## config.mk

```make
export PLATFORM = ihp-sg13g2
export DESIGN_NAME = dist_ranging_scheduler
export DESIGN_NICKNAME = d
export VERILOG_FILES = /design/src/rtl/dist_ranging_scheduler.sv
export SDC_FILE = /design/constraint.sdc
export NUM_CORES = 1
export LEC_CHECK = 0
export ABC_CLOCK_PERIOD_IN_PS = 3600
export BUFFER_PORTS_ARGS = -buffer_cell sg13g2_buf_2
export CORE_ASPECT_RATIO = 1.25
export CORE_MARGIN = 24
export CORE_UTILIZATION = 45
export DETAILED_ROUTE_END_ITERATION = 8
export PLACE_DENSITY = 0.63
export SLEW_MARGIN = 0
export SYNTH_ARGS = -nofsm -noshare
export SYNTH_HDL_FRONTEND = slang
export SYNTH_SLANG_ARGS = --single-unit
```

## constraint.sdc

```tcl
create_clock -name clk -period 3.6 [get_ports clk]
set_clock_uncertainty 0.05 [all_clocks]
set_input_delay 0.36 -clock clk [delete_from_list [all_inputs] [get_ports clk]]
set_output_delay 0.36 -clock clk [all_outputs]
set_load 0.02 [all_outputs]
```

## src/rtl/dist_ranging_scheduler.sv

```systemverilog
// Round-robin ranging sequencer: fires one distance sensor at a time and
// closes its slot on reply silence or on timeout, then waits a quiet gap.
module dist_ranging_scheduler #(
  parameter int unsigned NUM_CH         = 8,
  parameter int unsigned TRIG_CYCLES    = 1000,
  parameter int unsigned TIMEOUT_CYCLES = 2500000,
  parameter int unsigned IDLE_CYCLES    = 52083,
  parameter int unsigned GAP_CYCLES     = 50000,
  parameter int unsigned CNT_W          = 24,
  localparam int unsigned CH_W          = $clog2(NUM_CH)
) (
  input  logic              clk,
  input  logic              reset_n,
  input  logic              enable,
  input  logic              continuous,
  input  logic              start,
  input  logic [NUM_CH-1:0] ch_mask,
  input  logic [NUM_CH-1:0] rx_line,
  output logic [NUM_CH-1:0] trig,
  output logic [CH_W-1:0]   cur_ch,
  output logic              busy,
  output logic              slot_done,
  output logic              slot_timeout,
  output logic              round_done
);

  localparam int unsigned PTR_W = CH_W + 1;

  localparam logic [CNT_W-1:0] TrigLast = CNT_W'(TRIG_CYCLES - 1);
  localparam logic [CNT_W-1:0] ToLast   = CNT_W'(TIMEOUT_CYCLES - 1);
  localparam logic [CNT_W-1:0] IdleLast = CNT_W'(IDLE_CYCLES - 1);
  localparam logic [CNT_W-1:0] GapLast  = CNT_W'(GAP_CYCLES - 1);

  typedef enum logic [2:0] {
    StIdle,
    StSelect,
    StTrig,
    StWaitRx,
    StRxActive,
    StGap
  } state_e;

  state_e state_q, state_d;

  logic [CNT_W-1:0]  cnt_q, cnt_d;
  logic [CNT_W-1:0]  idle_q, idle_d;
  logic [PTR_W-1:0]  ptr_q, ptr_d;
  logic [CH_W-1:0]   cur_q, cur_d;
  logic              done_q, done_d;
  logic              to_q, to_d;
  logic              rd_q, rd_d;
  logic              rend_q, rend_d;
  logic [NUM_CH-1:0] rx_meta_q, rx_sync_q;

  logic              sel_found;
  logic [CH_W-1:0]   sel_ch;
  logic              more_above;
  logic [CNT_W-1:0]  cnt_inc;
  logic              timeout_hit;
  logic              rx_now;
  logic              slot_end;
  logic              slot_end_to;

  // Two-flop synchronizer; lines idle high so reset to ones.
  always_ff @(posedge clk or negedge reset_n) begin
    if (!reset_n) begin
      rx_meta_q <= '1;
      rx_sync_q <= '1;
    end else begin
      rx_meta_q <= rx_line;
      rx_sync_q <= rx_meta_q;
    end
  end

  // Channel scans: lowest enabled channel at or above ptr, and whether any
  // enabled channel lies above the current one (end-of-round detection).
  always_comb begin
    sel_found  = 1'b0;
    sel_ch     = '0;
    more_above = 1'b0;
    for (int i = NUM_CH - 1; i >= 0; i--) begin
      if (ch_mask[i] && (PTR_W'(i) >= ptr_q)) begin
        sel_found = 1'b1;
        sel_ch    = CH_W'(i);
      end
      if (ch_mask[i] && (CH_W'(i) > cur_q)) begin
        more_above = 1'b1;
      end
    end
  end

  // State and datapath registers.
  always_ff @(posedge clk or negedge reset_n) begin
    if (!reset_n) begin
      state_q <= StIdle;
      cnt_q   <= '0;
      idle_q  <= '0;
      ptr_q   <= '0;
      cur_q   <= '0;
      done_q  <= 1'b0;
      to_q    <= 1'b0;
      rd_q    <= 1'b0;
      rend_q  <= 1'b0;
    end else begin
      state_q <= state_d;
      cnt_q   <= cnt_d;
      idle_q  <= idle_d;
      ptr_q   <= ptr_d;
      cur_q   <= cur_d;
      done_q  <= done_d;
      to_q    <= to_d;
      rd_q    <= rd_d;
      rend_q  <= rend_d;
    end
  end

  // Next-state logic: slot sequencing, timeout and reply-idle detection.
  always_comb begin
    state_d     = state_q;
    idle_d      = idle_q;
    ptr_d       = ptr_q;
    cur_d       = cur_q;
    done_d      = 1'b0;
    to_d        = to_q;
    rd_d        = 1'b0;
    rend_d      = rend_q;
    slot_end    = 1'b0;
    slot_end_to = 1'b0;

    // Counter saturates rather than wrapping.
    cnt_inc     = (cnt_q == '1) ? cnt_q : cnt_q + CNT_W'(1);
    cnt_d       = cnt_inc;
    timeout_hit = (cnt_q >= ToLast);
    rx_now      = rx_sync_q[cur_q];

    if (!enable) begin
      state_d = StIdle;
      ptr_d   = '0;
      cnt_d   = '0;
    end else begin
      unique case (state_q)
        StIdle: begin
          cnt_d = '0;
          if ((start || continuous) && (|ch_mask)) begin
            state_d = StSelect;
            ptr_d   = '0;
          end
        end
        StSelect: begin
          cnt_d  = '0;
          idle_d = '0;
          if (sel_found) begin
            cur_d   = sel_ch;
            state_d = StTrig;
          end else if (continuous && (|ch_mask)) begin
            ptr_d = '0;
          end else begin
            state_d = StIdle;
            ptr_d   = '0;
          end
        end
        StTrig: begin
          if (timeout_hit) begin
            slot_end    = 1'b1;
            slot_end_to = 1'b1;
          end else if (cnt_q == TrigLast) begin
            state_d = StWaitRx;
          end
        end
        StWaitRx: begin
          if (timeout_hit) begin
            slot_end    = 1'b1;
            slot_end_to = 1'b1;
          end else if (!rx_now) begin
            state_d = StRxActive;
            idle_d  = '0;
          end
        end
        StRxActive: begin
          // Timeout is checked first so it wins over a coincident idle end.
          if (timeout_hit) begin
            slot_end    = 1'b1;
            slot_end_to = 1'b1;
          end else if (!rx_now) begin
            idle_d = '0;
          end else if (idle_q == IdleLast) begin
            slot_end = 1'b1;
          end else begin
            idle_d = idle_q + CNT_W'(1);
          end
        end
        StGap: begin
          if (cnt_q == GapLast) begin
            if (rend_q) begin
              ptr_d   = '0;
              state_d = continuous ? StSelect : StIdle;
            end else begin
              ptr_d   = {1'b0, cur_q} + PTR_W'(1);
              state_d = StSelect;
            end
          end
        end
        default: state_d = StIdle;
      endcase

      if (slot_end) begin
        state_d = StGap;
        cnt_d   = '0;
        done_d  = 1'b1;
        to_d    = slot_end_to;
        rd_d    = !more_above;
        rend_d  = !more_above;
      end
    end
  end

  // Outputs: trigger is decoded from state, pulses come from registers.
  always_comb begin
    trig = '0;
    if (state_q == StTrig) begin
      trig[cur_q] = 1'b1;
    end
  end

  assign busy         = (state_q != StIdle);
  assign cur_ch       = cur_q;
  assign slot_done    = done_q;
  assign slot_timeout = to_q;
  assign round_done   = rd_q;

endmodule

```

Word-level counts from Yosys, hierarchy flattened
Cells that the tools add are included.
{ "word_totals": {"reg_bits": 78, "latch_bits": 0, "ram_bits": 0, "rom_bits": 0, "input_bits": 21, "output_inout_bits": 15, "word_cells": 158, "memories": 0} }
{ "op_classes": {"n_addsub": 3, "multipliers": 0, "div": 0, "order_cmp": 18, "n_eq_ne": 26, "shifts": 0, "muxes": 68, "bitwise": 0, "n_reduce_logical": 32} }
{ "op_table": {"columns": ["cell", "n"], "rows": [
  ["$mux 24", 9],
  ["$pmux 24 s3", 1],
  ["$mux 3", 18],
  ["$add 24x1->24 const B", 2],
  ["$eq 24x16->1 const B", 2],
  ["$mux 1", 29],
  ["$eq 24x10->1 const B", 1],
  ["$eq 24x24->1 const B", 1],
  ["$ge 24x22->1 const B", 1],
  ["$mux 4", 5],
  ["$ne 4x3->1 const B", 5],
  ["$logic_and 1x1->1", 18],
  ["$pmux 3 s6", 1],
  ["$ge 3x4->1 const A", 4],
  ["$gt 3x3->1 const A", 4],
  ["$ne 3x3->1 const B", 4],
  ["$pmux 4 s3", 1],
  ["$ge 1x4->1 const A", 2],
  ["$ge 2x4->1 const A", 2],
  ["$mux 8", 1],
  ["$ne 4x4->1 const B", 2],
  ["$reduce_and 8->1", 1],
  ["$reduce_or 8->1", 1],
  ["$eq 3x2->1 const B", 2],
  ["24 further kinds", 30]
]} }

Longest topological paths before layout
Gate-level depths: netlist (run 1).
{ "logic_depth": {"ltp_word": 14, "mapped_depth": 10} }

Worst setup path before layout (run 1)
OpenSTA, ideal clock, no wires.
{ "synth_path": {"path_kind": "reg2reg", "from": "register cur_q[0], in the netlist cur_ch[0]", "to": "register idle_q[6]", "arrival_time_ns": 1.364, "t_required_ns": 3.422, "setup_slack_ns": 2.058, "path_stages_with_launch": 11, "path_buffers": 3, "period_less_slack_ns": 1.542, "cell_sequence": "dfrbpq_1 > buf_4 > mux4_1 > mux2_2 > or2_1 > nor3_1 > and2_1 > buf_4 > buf_8 > nand3_1 > a22oi_1"} }
{ "synth_via": {"elab_chain_cells": 5, "elab_cells_between_ends": 8, "classes_between": "eq/ne: 2; mux: 5; reduce/logical: 1"} }
{ "synth_rtl": {"columns": ["item", "line", "source"], "rows": [
  ["start: declaration", "48", "logic [CH_W-1:0] cur_q, cur_d;"],
  ["start signal: assignment", "109", "cur_q <= cur_d;"],
  ["$bmux 1 s3 *", "134", "rx_now = rx_sync_q[cur_q];"],
  ["$mux 1 (implied by the code) *", "134", null],
  ["$mux 24", "184", "end else if (!rx_now) begin"],
  ["$mux 24", "181", "if (timeout_hit) begin"],
  ["$pmux 24 s3", "141", "unique case (state_q)"],
  ["end signal: assignment", "107", "idle_q <= idle_d;"],
  ["end: declaration", "46", "logic [CNT_W-1:0] idle_q, idle_d;"]
]} }
Every way passes the cells marked *; elsewhere a longest branch is shown, timed or not. The select of a mux whose other input is x is not followed.
A chain may end at the register's enable or synchronous reset.

Worst setup path after layout (run 1)
{ "layout_path": {"from": "register cur_q[0], in the netlist cur_ch[0]", "to": "register cnt_q[11]"} }
{ "layout_via": {"elab_chain_cells": 8, "elab_cells_between_ends": 9, "classes_between": "eq/ne: 1; mux: 8"} }
{ "layout_rtl": {"columns": ["item", "line", "source"], "rows": [
  ["$bmux 1 s3 *", "134", null],
  ["$mux 1 (implied by the code) *", "134", null],
  ["$mux 1 *", "184", null],
  ["$mux 1 *", "181", null],
  ["$pmux 1 s2 *", "141", null],
  ["$mux 1 *", "136", "if (!enable) begin"],
  ["$mux 24", "206", "if (slot_end) begin"],
  ["$mux 24", "136", null],
  ["end signal: assignment", "106", "cnt_q <= cnt_d;"],
  ["end: declaration", "45", "logic [CNT_W-1:0] cnt_q, cnt_d;"]
]} }
Marked as above.

==> metrics.txt, run 1 <==
# TYPE chip_impl_metric gauge
chip_impl_info{name="critical-path-top-delay-family",value="buffers and inverters"} 1
chip_impl_info{name="hold_class",value="in2reg"} 1
chip_impl_metric{name="fanout_violations",unit=""} 1
chip_impl_metric{name="global_route.usage.total",unit="%"} 5.85
chip_impl_metric{name="post_synthesis_area_per_instance",unit="sq um"} 16.0
chip_impl_metric{name="pwr-share-comb",unit="%"} 16.0
chip_impl_info{name="ys_top_cells_by_area",value="dfrbpq_1 (47%), a21oi_1 (6.2%), o21ai_1 (3.9%)"} 1
chip_impl_info{name="outcome",value="complete, but fails checks"} 1
chip_impl_metric{name="clkLatencyLatePin",unit="ns"} 0.29
chip_impl_metric{name="worst-path-stages",unit=""} 10
chip_impl_metric{name="insertedDiodeCount",unit=""} 0
chip_impl_metric{name="htreeDepth",unit=""} 4
chip_impl_info{name="critPathMostFrequentCell",value="buf_1"} 1
chip_impl_metric{name="fmax",unit="MHz"} 475
chip_impl_info{name="violations",value="fanout limit"} 1
chip_impl_metric{name="powerDensity",unit="mW/mm^2"} 308
chip_impl_metric{name="core_area",unit="sq mm"} 0.0172
chip_impl_metric{name="synth-seq-area-share",unit="%"} 47.3
chip_impl_info{name="slowest_stage",value="dfrbpq_1"} 1
chip_impl_metric{name="first_global_vias",unit=""} 3711
chip_impl_metric{name="rr_worst_depth",unit=""} 10
chip_impl_metric{name="clock_sink_count",unit=""} 78
chip_impl_metric{name="port_buffers",unit=""} 35
chip_impl_metric{name="syn_area",unit="sq mm"} 0.00807
chip_impl_metric{name="die_h",unit="um"} 198
chip_impl_metric{name="finalNetCount",unit=""} 575
chip_impl_metric{name="number_of_hold_slack_violations_in_the_final_timing_report",unit=""} 0
chip_impl_metric{name="internal_power",unit="mW"} 2.13
chip_impl_info{name="critical_path.startpoint",value="cur_ch[0]"} 1
chip_impl_metric{name="first_iter_violations",unit=""} 139
chip_impl_metric{name="synthDistinctLibCells",unit=""} 36
chip_impl_metric{name="initial_utilization",unit="%"} 47.0
chip_impl_metric{name="grt_max_degree",unit=""} 17
chip_impl_info{name="clock_tree.root_cell",value="buf_8"} 1
chip_impl_metric{name="seq_power_share",unit="%"} 49.7
chip_impl_metric{name="post_cts_sizing_count",unit=""} 0
chip_impl_metric{name="number_of_remaining_drc_errors",unit=""} 0
chip_impl_metric{name="clkTransAtPathRegs",unit="ns"} 0.03
chip_impl_metric{name="grt.overflow.total",unit=""} 0
chip_impl_metric{name="fp.dieW",unit="um"} 168
chip_impl_metric{name="ant_nets",unit=""} 0
chip_impl_metric{name="num_io_pins",unit=""} 36
chip_impl_metric{name="static_leakage_power",unit="nW"} 566
chip_impl_info{name="critical_path_startpoint_category",value="flip-flop"} 1
chip_impl_metric{name="routabilityCongestion",unit=""} 0.491
chip_impl_metric{name="dp_hpwl",unit="mm"} 10.7
chip_impl_metric{name="wire_per_inst",unit="um"} 25.0
chip_impl_metric{name="via_count",unit=""} 3642
chip_impl_metric{name="critical-path-max-stage-delay",unit="ns"} 0.29
chip_impl_info{name="crit_path_category",value="reg2reg"} 1
chip_impl_metric{name="switching_power_share_of_the_total",unit="%"} 22.4
chip_impl_metric{name="maxSlewHeadroom",unit="%"} 81.0
chip_impl_metric{name="well_tap_count",unit=""} 0
chip_impl_metric{name="fin_hold_ws",unit="ns"} 0.125
chip_impl_metric{name="post-layout-total-power",unit="mW"} 2.75
chip_impl_metric{name="area_delta_synth_final",unit="%"} 10.4
chip_impl_metric{name="setup-tns-final",unit="ns"} 0
chip_impl_metric{name="finish.instance_area",unit="sq mm"} 0.00891
chip_impl_metric{name="synthCells",unit=""} 506
chip_impl_metric{name="synth.top_cell.area_share",unit="%"} 47.3
chip_impl_metric{name="ctsHoldBuffers",unit=""} 0
chip_impl_info{name="most_numerous_cell_in_the_yosys_netlist",value="dfrbpq_1"} 1
chip_impl_metric{name="finalCritPeriodShare",unit="%"} 58.5
chip_impl_info{name="cp-end-kind",value="flip-flop"} 1
chip_impl_metric{name="required_time_of_the_critical_path",unit="ns"} 3.71
chip_impl_metric{name="total_switching_power",unit="uW"} 615
chip_impl_metric{name="finalCoreUtilization",unit="%"} 51.9
chip_impl_metric{name="timing.critical_path.fanout_max",unit=""} 8
chip_impl_info{name="worstPathCellList",value="mux4_1 -> mux2_2 -> nor2_2 -> nand2_2 -> nand3_1 -> or2_1 -> buf_1 -> buf_1 -> buf_1 -> a21oi_1"} 1
chip_impl_metric{name="drive_gt1_share",unit="%"} 11.6
chip_impl_info{name="post-synth-top-area-cell",value="dfrbpq_1"} 1
chip_impl_metric{name="cp_data_arrival_time",unit="ns"} 2.21
chip_impl_metric{name="grt_pass1_wl",unit="mm"} 22.9
chip_impl_info{name="regToRegEndpoint",value="cnt_q[11]"} 1
chip_impl_metric{name="maxcap_violations",unit=""} 0
chip_impl_metric{name="placedInstanceArea",unit="sq mm"} 0.00815
chip_impl_metric{name="clk_path_buf_depth",unit=""} 2
chip_impl_info{name="clock_tree_from_tritoncts",value="built"} 1
chip_impl_metric{name="die_area",unit="sq mm"} 0.0332
chip_impl_metric{name="synth.net_count",unit=""} 527
chip_impl_metric{name="largest_vdd_supply_drop",unit="mV"} 3.57
chip_impl_info{name="setup_repair_after_global_routing_missed_its_margin",value="no"} 1
chip_impl_info{name="synth_top_flop_cell",value="dfrbpq_1"} 1
chip_impl_metric{name="slack_of_the_worst_reg_to_reg_path",unit="ns"} 1.49
chip_impl_info{name="hp-start",value="rx_line[6]"} 1
chip_impl_metric{name="clkPwrFrac",unit="%"} 34.3
chip_impl_metric{name="final-setup-viol-count",unit=""} 0
chip_impl_metric{name="synth-warning-count",unit=""} 1
chip_impl_metric{name="placementRows",unit=""} 38
chip_impl_metric{name="tightestPinTransition",unit="ns"} 0.476
chip_impl_metric{name="timing.final.crit_period",unit="ns"} 2.11
chip_impl_metric{name="cts_buffer_count",unit=""} 17
chip_impl_info{name="synth_common_cells",value="dfrbpq_1 (78), a21oi_1 (55), inv_1 (40)"} 1
chip_impl_info{name="critical_path.reg2reg.startpoint",value="cur_ch[0]"} 1
chip_impl_metric{name="antenna_found_initial",unit=""} 0
chip_impl_info{name="timing.critical_path.to",value="cnt_q[11]"} 1
chip_impl_metric{name="post-cts-setup-buffer-count",unit=""} 0
chip_impl_metric{name="hold_path_depth",unit=""} 2
chip_impl_metric{name="layout.filler_cells",unit=""} 956
chip_impl_metric{name="cp_buf_inv_count",unit=""} 3
chip_impl_metric{name="wl",unit="mm"} 13.9
chip_impl_metric{name="max_slew_violation_count",unit=""} 0
chip_impl_metric{name="detailedRoute.firstPassIterationCount",unit=""} 4
chip_impl_metric{name="via_per_inst",unit=""} 6.57
chip_impl_metric{name="synth_seq_cells",unit=""} 78
cell families after synthesis:
group | Yosys count | share of synthesized area, %
buf+inv | 75 | 8.29
compound gates | 123 | 15.1
mux | 5 | 1.64
flops | 78 | 47.3
xor+xnor | 17 | 3.06
simple gates | 208 | 24.6
per-layer routing:
| metal | global-route usage (%) | wire length, um | up-vias |
|---|---|---|---|
| Metal4 | 0 | 247 | 0 |
| Metal1 | - | - | 1919 |
| Metal2 | 15.6 | 7930 | 1669 |
| Metal5 | 0 | 0 | - |
| Metal3 | 8.58 | 5690 | 54 |
final cells by class:
| class | count | area, sq um | share of cell area (%) |
|---|---|---|---|
| multi-input combinational | 353 | 3580 | 40.2 |
| clock inverter | 2 | 10.9 | 0.122 |
| timing repair buffer | 64 | 528 | 5.93 |
| clock buffer | 17 | 749 | 8.41 |
| inverter | 40 | 218 | 2.44 |
| sequential | 78 | 3820 | 42.9 |
stage by stage:
stage                     instances  setup slack, ns
after floorplan                 506             2.06
after CTS                       554             1.47
after global placement          535             1.59
after global routing            554             1.21
final                           554             1.49
after detailed placement        535             1.50
worst register-to-register path: cells and delay by family (launching register included):
kind / cells / stage delay [ns]
buffers and inverters: 3 / 0.58
and+or+nand+nor: 4 / 0.55
muxes: 2 / 0.45
DFF: 1 / 0.29
AOI/OAI and AO/OA: 1 / 0.06
power by group through the flow:
| stage | clock network [mW] | logic, mW | registers (mW) |
|---|---|---|---|
| finish | 0.941 | 0.440 | 1.36 |
| global route | 0.986 | 0.490 | 1.38 |
| CTS | 0.953 | 0.439 | 1.37 |
| detailed placement | 0 | 0.435 | 1.38 |
| global placement | 0 | 0.433 | 1.37 |
| floorplan | 0 | 0.362 | 1.35 |
worst min path at each step:
stage	endpoint	slack, ns
detailed placement	rx_sync_q[4]	0.13
finish	rx_meta_q[6]	0.12
global route	rx_meta_q[6]	0.10
floorplan	rx_sync_q[0]	0.13
global placement	rx_sync_q[7]	0.13
CTS	rx_meta_q[6]	0.11
placed cells by master, fill, tap and decap left out, types with 2 or more instances in the layout:
master / Yosys / layout
nand4_1: 15 / 15
xnor2_1: 8 / 8
nand2b_1: 14 / 14
o21ai_1: 35 / 35
buf_1: 9 / 29
nor2b_1: 8 / 8
nor3_1: 12 / 12
nand3b_1: 3 / 3
or4_1: 2 / 2
nor2_2: 2 / 2
a22oi_1: 17 / 17
nor4_1: 12 / 12
nor2b_2: 2 / 2
a21oi_1: 55 / 55
a21o_1: 8 / 8
buf_2: 10 / 35
or2_1: 9 / 9
nand3_1: 19 / 19
xor2_1: 9 / 9
nor2_1: 34 / 34
buf_16: 0 / 16
inv_1: 40 / 42
and4_1: 9 / 9
mux4_1: 2 / 2
nor3_2: 4 / 4
dfrbpq_1: 78 / 78
and2_1: 16 / 16
mux2_1: 2 / 2
nand2_1: 33 / 33
and3_1: 12 / 12
a221oi_1: 7 / 7
flip-flops by register name (all words and copies together) (netlist names):
signal	cells
round_done	1
state_q	3
ptr_q	4
rx_meta_q	8
cur_ch	3
slot_timeout	1
rend_q	1
cnt_q	24
slot_done	1
idle_q	24
rx_sync_q	8
Note: power is estimated with default switching activity, not from simulation.
==> run 2: changes to the inputs <==
--- a/config.mk
+++ b/config.mk
@@ -5,13 +5,14 @@
 export SDC_FILE = /design/constraint.sdc
 export NUM_CORES = 1
 export LEC_CHECK = 0
-export ABC_CLOCK_PERIOD_IN_PS = 3600
+export ABC_AREA = 1
+export ABC_CLOCK_PERIOD_IN_PS = 1900
 export BUFFER_PORTS_ARGS = -buffer_cell sg13g2_buf_2
 export CORE_ASPECT_RATIO = 1.25
 export CORE_MARGIN = 24
 export CORE_UTILIZATION = 45
 export DETAILED_ROUTE_END_ITERATION = 8
-export PLACE_DENSITY = 0.63
+export PLACE_DENSITY = 0.66
 export SLEW_MARGIN = 0
 export SYNTH_ARGS = -nofsm -noshare
 export SYNTH_HDL_FRONTEND = slang
==> constraint.sdc (replaced) <==
create_clock -name clk -period 1.9 [get_ports clk]
set_clock_uncertainty 0.05 [all_clocks]
set_input_delay 0.19 -clock clk [delete_from_list [all_inputs] [get_ports clk]]
set_output_delay 0.19 -clock clk [all_outputs]
set_load 0.02 [all_outputs]
==> metrics.txt, run 2 <==
# TYPE chip_impl_metric gauge
chip_impl_metric{name="synthCells",unit=""} 535
chip_impl_info{name="synth_top_flop_cell",value="dfrbpq_1"} 1
chip_impl_info{name="critPathMostFrequentCell",value="nand3_1"} 1
chip_impl_metric{name="number_of_hold_slack_violations_in_the_final_timing_report",unit=""} 0
chip_impl_metric{name="number_of_remaining_drc_errors",unit=""} 0
chip_impl_info{name="cp-end-kind",value="flip-flop"} 1
chip_impl_metric{name="timing.critical_path.fanout_max",unit=""} 8
chip_impl_metric{name="die_h",unit="um"} 194
chip_impl_metric{name="static_leakage_power",unit="nW"} 500
chip_impl_metric{name="fanout_violations",unit=""} 1
chip_impl_metric{name="well_tap_count",unit=""} 0
chip_impl_metric{name="cp_data_arrival_time",unit="ns"} 1.92
chip_impl_info{name="slowest_stage",value="dfrbpq_1"} 1
chip_impl_info{name="violations",value="fanout limit"} 1
chip_impl_metric{name="grt_max_degree",unit=""} 17
chip_impl_info{name="worstPathCellList",value="inv_2 -> nor3_2 -> nand3_1 -> nor2_2 -> nand2_2 -> nor2b_2 -> nand4_1 -> nor3_2 -> nand3_1 -> nor4_2 -> nand3_1 -> buf_2 -> buf_8 -> nand2_2"} 1
chip_impl_metric{name="wl",unit="mm"} 14.0
chip_impl_metric{name="area_delta_synth_final",unit="%"} 21.4
chip_impl_info{name="ys_top_cells_by_area",value="dfrbpq_1 (50%), nand2_1 (8.9%), inv_1 (5.8%)"} 1
chip_impl_metric{name="switching_power_share_of_the_total",unit="%"} 21.4
chip_impl_metric{name="htreeDepth",unit=""} 4
chip_impl_metric{name="placementRows",unit=""} 37
chip_impl_metric{name="finalNetCount",unit=""} 669
chip_impl_metric{name="synth-warning-count",unit=""} 1
chip_impl_metric{name="drive_gt1_share",unit="%"} 17.3
chip_impl_metric{name="fmax",unit="MHz"} 556
chip_impl_metric{name="syn_area",unit="sq mm"} 0.00767
chip_impl_metric{name="final-setup-viol-count",unit=""} 0
chip_impl_metric{name="post_synthesis_area_per_instance",unit="sq um"} 14.3
chip_impl_info{name="mostFrequentLayoutCells",value="nand2_1 (89), inv_1 (81), dfrbpq_1 (73)"} 1
chip_impl_metric{name="port_buffers",unit=""} 35
chip_impl_metric{name="wire_per_inst",unit="um"} 21.7
chip_impl_info{name="top_layer",value="Metal4"} 1
chip_impl_metric{name="first_global_vias",unit=""} 3710
chip_impl_metric{name="clock_sink_count",unit=""} 78
chip_impl_metric{name="max_slew_violation_count",unit=""} 0
chip_impl_metric{name="powerDensity",unit="mW/mm^2"} 526
chip_impl_info{name="most_numerous_cell_in_the_yosys_netlist",value="nand2_1"} 1
chip_impl_info{name="setup_repair_after_global_routing_missed_its_margin",value="yes"} 1
chip_impl_info{name="critical-path-top-delay-family",value="simple AND/OR/NAND/NOR gates"} 1
chip_impl_metric{name="metal4_length",unit="um"} 516
chip_impl_metric{name="wire_length_on_metal2",unit="mm"} 7.65
chip_impl_metric{name="initial_utilization",unit="%"} 47.0
chip_impl_info{name="crit_path_category",value="reg2reg"} 1
chip_impl_metric{name="via_count",unit=""} 3817
chip_impl_info{name="layout_top_registers",value="cnt_q: 24 flops, idle_q: 24 flops"} 1
chip_impl_metric{name="clkLatencyLatePin",unit="ns"} 0.29
chip_impl_metric{name="core_area",unit="sq mm"} 0.0163
chip_impl_metric{name="cts_buffer_count",unit=""} 17
chip_impl_metric{name="maxSlewHeadroom",unit="%"} 83.5
chip_impl_metric{name="synth.net_count",unit=""} 556
chip_impl_metric{name="required_time_of_the_critical_path",unit="ns"} 2.02
chip_impl_metric{name="grt_pass1_wl",unit="mm"} 22.3
chip_impl_metric{name="routabilityCongestion",unit=""} 0.507
chip_impl_metric{name="ant_nets",unit=""} 0
chip_impl_metric{name="metal3RoutedLength",unit="mm"} 5.86
chip_impl_metric{name="global_route.usage.total",unit="%"} 6.03
chip_impl_metric{name="synth-seq-area-share",unit="%"} 49.8
chip_impl_metric{name="critical-path-max-stage-delay",unit="ns"} 0.19
chip_impl_metric{name="first_iter_violations",unit=""} 235
chip_impl_metric{name="synth_seq_cells",unit=""} 78
chip_impl_metric{name="finalCoreUtilization",unit="%"} 57.1
chip_impl_info{name="clock_tree_from_tritoncts",value="built"} 1
chip_impl_metric{name="insertedDiodeCount",unit=""} 0
chip_impl_metric{name="fin_hold_ws",unit="ns"} 0.0780
chip_impl_info{name="outcome",value="complete, but fails checks"} 1
chip_impl_metric{name="internal_power",unit="mW"} 3.85
chip_impl_metric{name="timing.final.crit_period",unit="ns"} 1.80
chip_impl_metric{name="fp.dieW",unit="um"} 165
chip_impl_info{name="post-synth-top-area-cell",value="dfrbpq_1"} 1
chip_impl_metric{name="largest_vdd_supply_drop",unit="mV"} 31.9
chip_impl_metric{name="seq_power_share",unit="%"} 49.0
chip_impl_info{name="mostFrequentLayoutCell",value="nand2_1"} 1
chip_impl_metric{name="via_per_inst",unit=""} 5.89
chip_impl_metric{name="cp_buf_inv_count",unit=""} 3
chip_impl_metric{name="total_switching_power",unit="mW"} 1.05
chip_impl_metric{name="tightestPinTransition",unit="ns"} 0.415
chip_impl_metric{name="pwr-share-comb",unit="%"} 14.6
chip_impl_metric{name="clkPwrFrac",unit="%"} 36.3
chip_impl_metric{name="synth.top_cell.area_share",unit="%"} 49.8
chip_impl_metric{name="clkTransAtPathRegs",unit="ns"} 0.03
chip_impl_info{name="clock_tree.root_cell",value="buf_8"} 1
chip_impl_metric{name="post-layout-total-power",unit="mW"} 4.90
chip_impl_metric{name="num_io_pins",unit=""} 36
chip_impl_metric{name="clk_path_buf_depth",unit=""} 2
chip_impl_metric{name="antenna_found_initial",unit=""} 0
chip_impl_metric{name="die_area",unit="sq mm"} 0.0320
chip_impl_info{name="critical_path_startpoint_category",value="flip-flop"} 1
chip_impl_metric{name="finalCritPeriodShare",unit="%"} 94.7
chip_impl_info{name="hold_class",value="in2async"} 1
chip_impl_metric{name="synthDistinctLibCells",unit=""} 28
chip_impl_metric{name="dp_hpwl",unit="mm"} 10.5
chip_impl_metric{name="grt.overflow.total",unit=""} 0
chip_impl_metric{name="detailedRoute.firstPassIterationCount",unit=""} 4
chip_impl_metric{name="maxcap_violations",unit=""} 0
chip_impl_info{name="synth_common_cells",value="nand2_1 (94), inv_1 (82), dfrbpq_1 (78)"} 1
-- run 2: cell types whose count changed after synthesis, moves of 8 or more --
cell     change
buf_2       -10
a21oi_1     -27
buf_4        -8
nand2_1     +61
and2_1      -16
nand2_2     +21
a22oi_1     -15
nand3_1     +23
nor3_1      +11
inv_1       +42
nor2_1      +22
and3_1      -12
and4_1       -9
-- run 2: per-layer routing --
layer   vias to the layer above  GRT usage (%)
Metal4                        0              0
Metal1                     2034              -
Metal2                     1683           15.9
Metal5                        -              0
Metal3                      100           8.97
-- run 2: power by group through the flow --
stage / clock network [mW] / logic, mW / registers (mW)
floorplan: 0 / 0.388 / 2.41
global placement: 0 / 0.655 / 2.41
detailed placement: 0 / 0.665 / 2.41
CTS: 1.82 / 0.680 / 2.40
global route: 1.87 / 0.795 / 2.41
finish: 1.78 / 0.718 / 2.40
-- run 2: what timing repair did --
item / in CTS / in global routing
setup endpoints to repair: 21 / 51
pin swaps: 5 / 12
hold endpoints to repair: 8 / 0
hold buffers: 8 / 0
resized for setup: 0 / 30
setup buffers: 6 / 11
-- run 2: cell type report --
cell class / count / area (sq um)
Clock buffer: 17 / 749
Timing Repair Buffer: 103 / 945
Multi-Input combinational cell: 366 / 3330
Sequential cell: 78 / 3830
Inverter: 82 / 452
Fill cell: 871 / 7000
Clock inverter: 2 / 10.9
-- run 2: cells by family (layout without fill, tap and decap cells) --
group / count (synthesis) / after routing / synth area share [%]
buffers and inverters: 91 / 204 / 7.76
AND/OR/NAND/NOR: 294 / 294 / 33.3
XOR/XNOR: 7 / 7 / 1.32
flip-flops: 78 / 78 / 49.8
AO/OA/AOI/OAI: 65 / 65 / 7.83
-- run 2: final timing paths --
path / cells after the start / slack (ns) / to / startpoint
max reg2reg: 14 / 0.10 / cnt_q[10] / cnt_q[3]
max: 14 / 0.10 / cnt_q[10] / cnt_q[3]
max in group asynchronous: 3 / 1.18 / cnt_q[10] / reset_n
min: 1 / 0.08 / idle_q[12] / reset_n
min in group clk: 3 / 0.13 / round_done / ch_mask[7]
min reg2reg: 0 / 0.14 / rx_sync_q[0] / rx_meta_q[0]
-- run 2: metrics by stage --
step	cell area [sq um]	instances	TNS (ns)	worst slack, ns
after CTS	9110	637	0	0.0162
after detailed placement	8180	604	-0.000553	-0.000553
after global routing	9310	648	-2.17	-0.0966
after floorplan	7670	535	0	0.0721
final	9310	648	0	0.101
after global placement	8180	604	0	0.0495
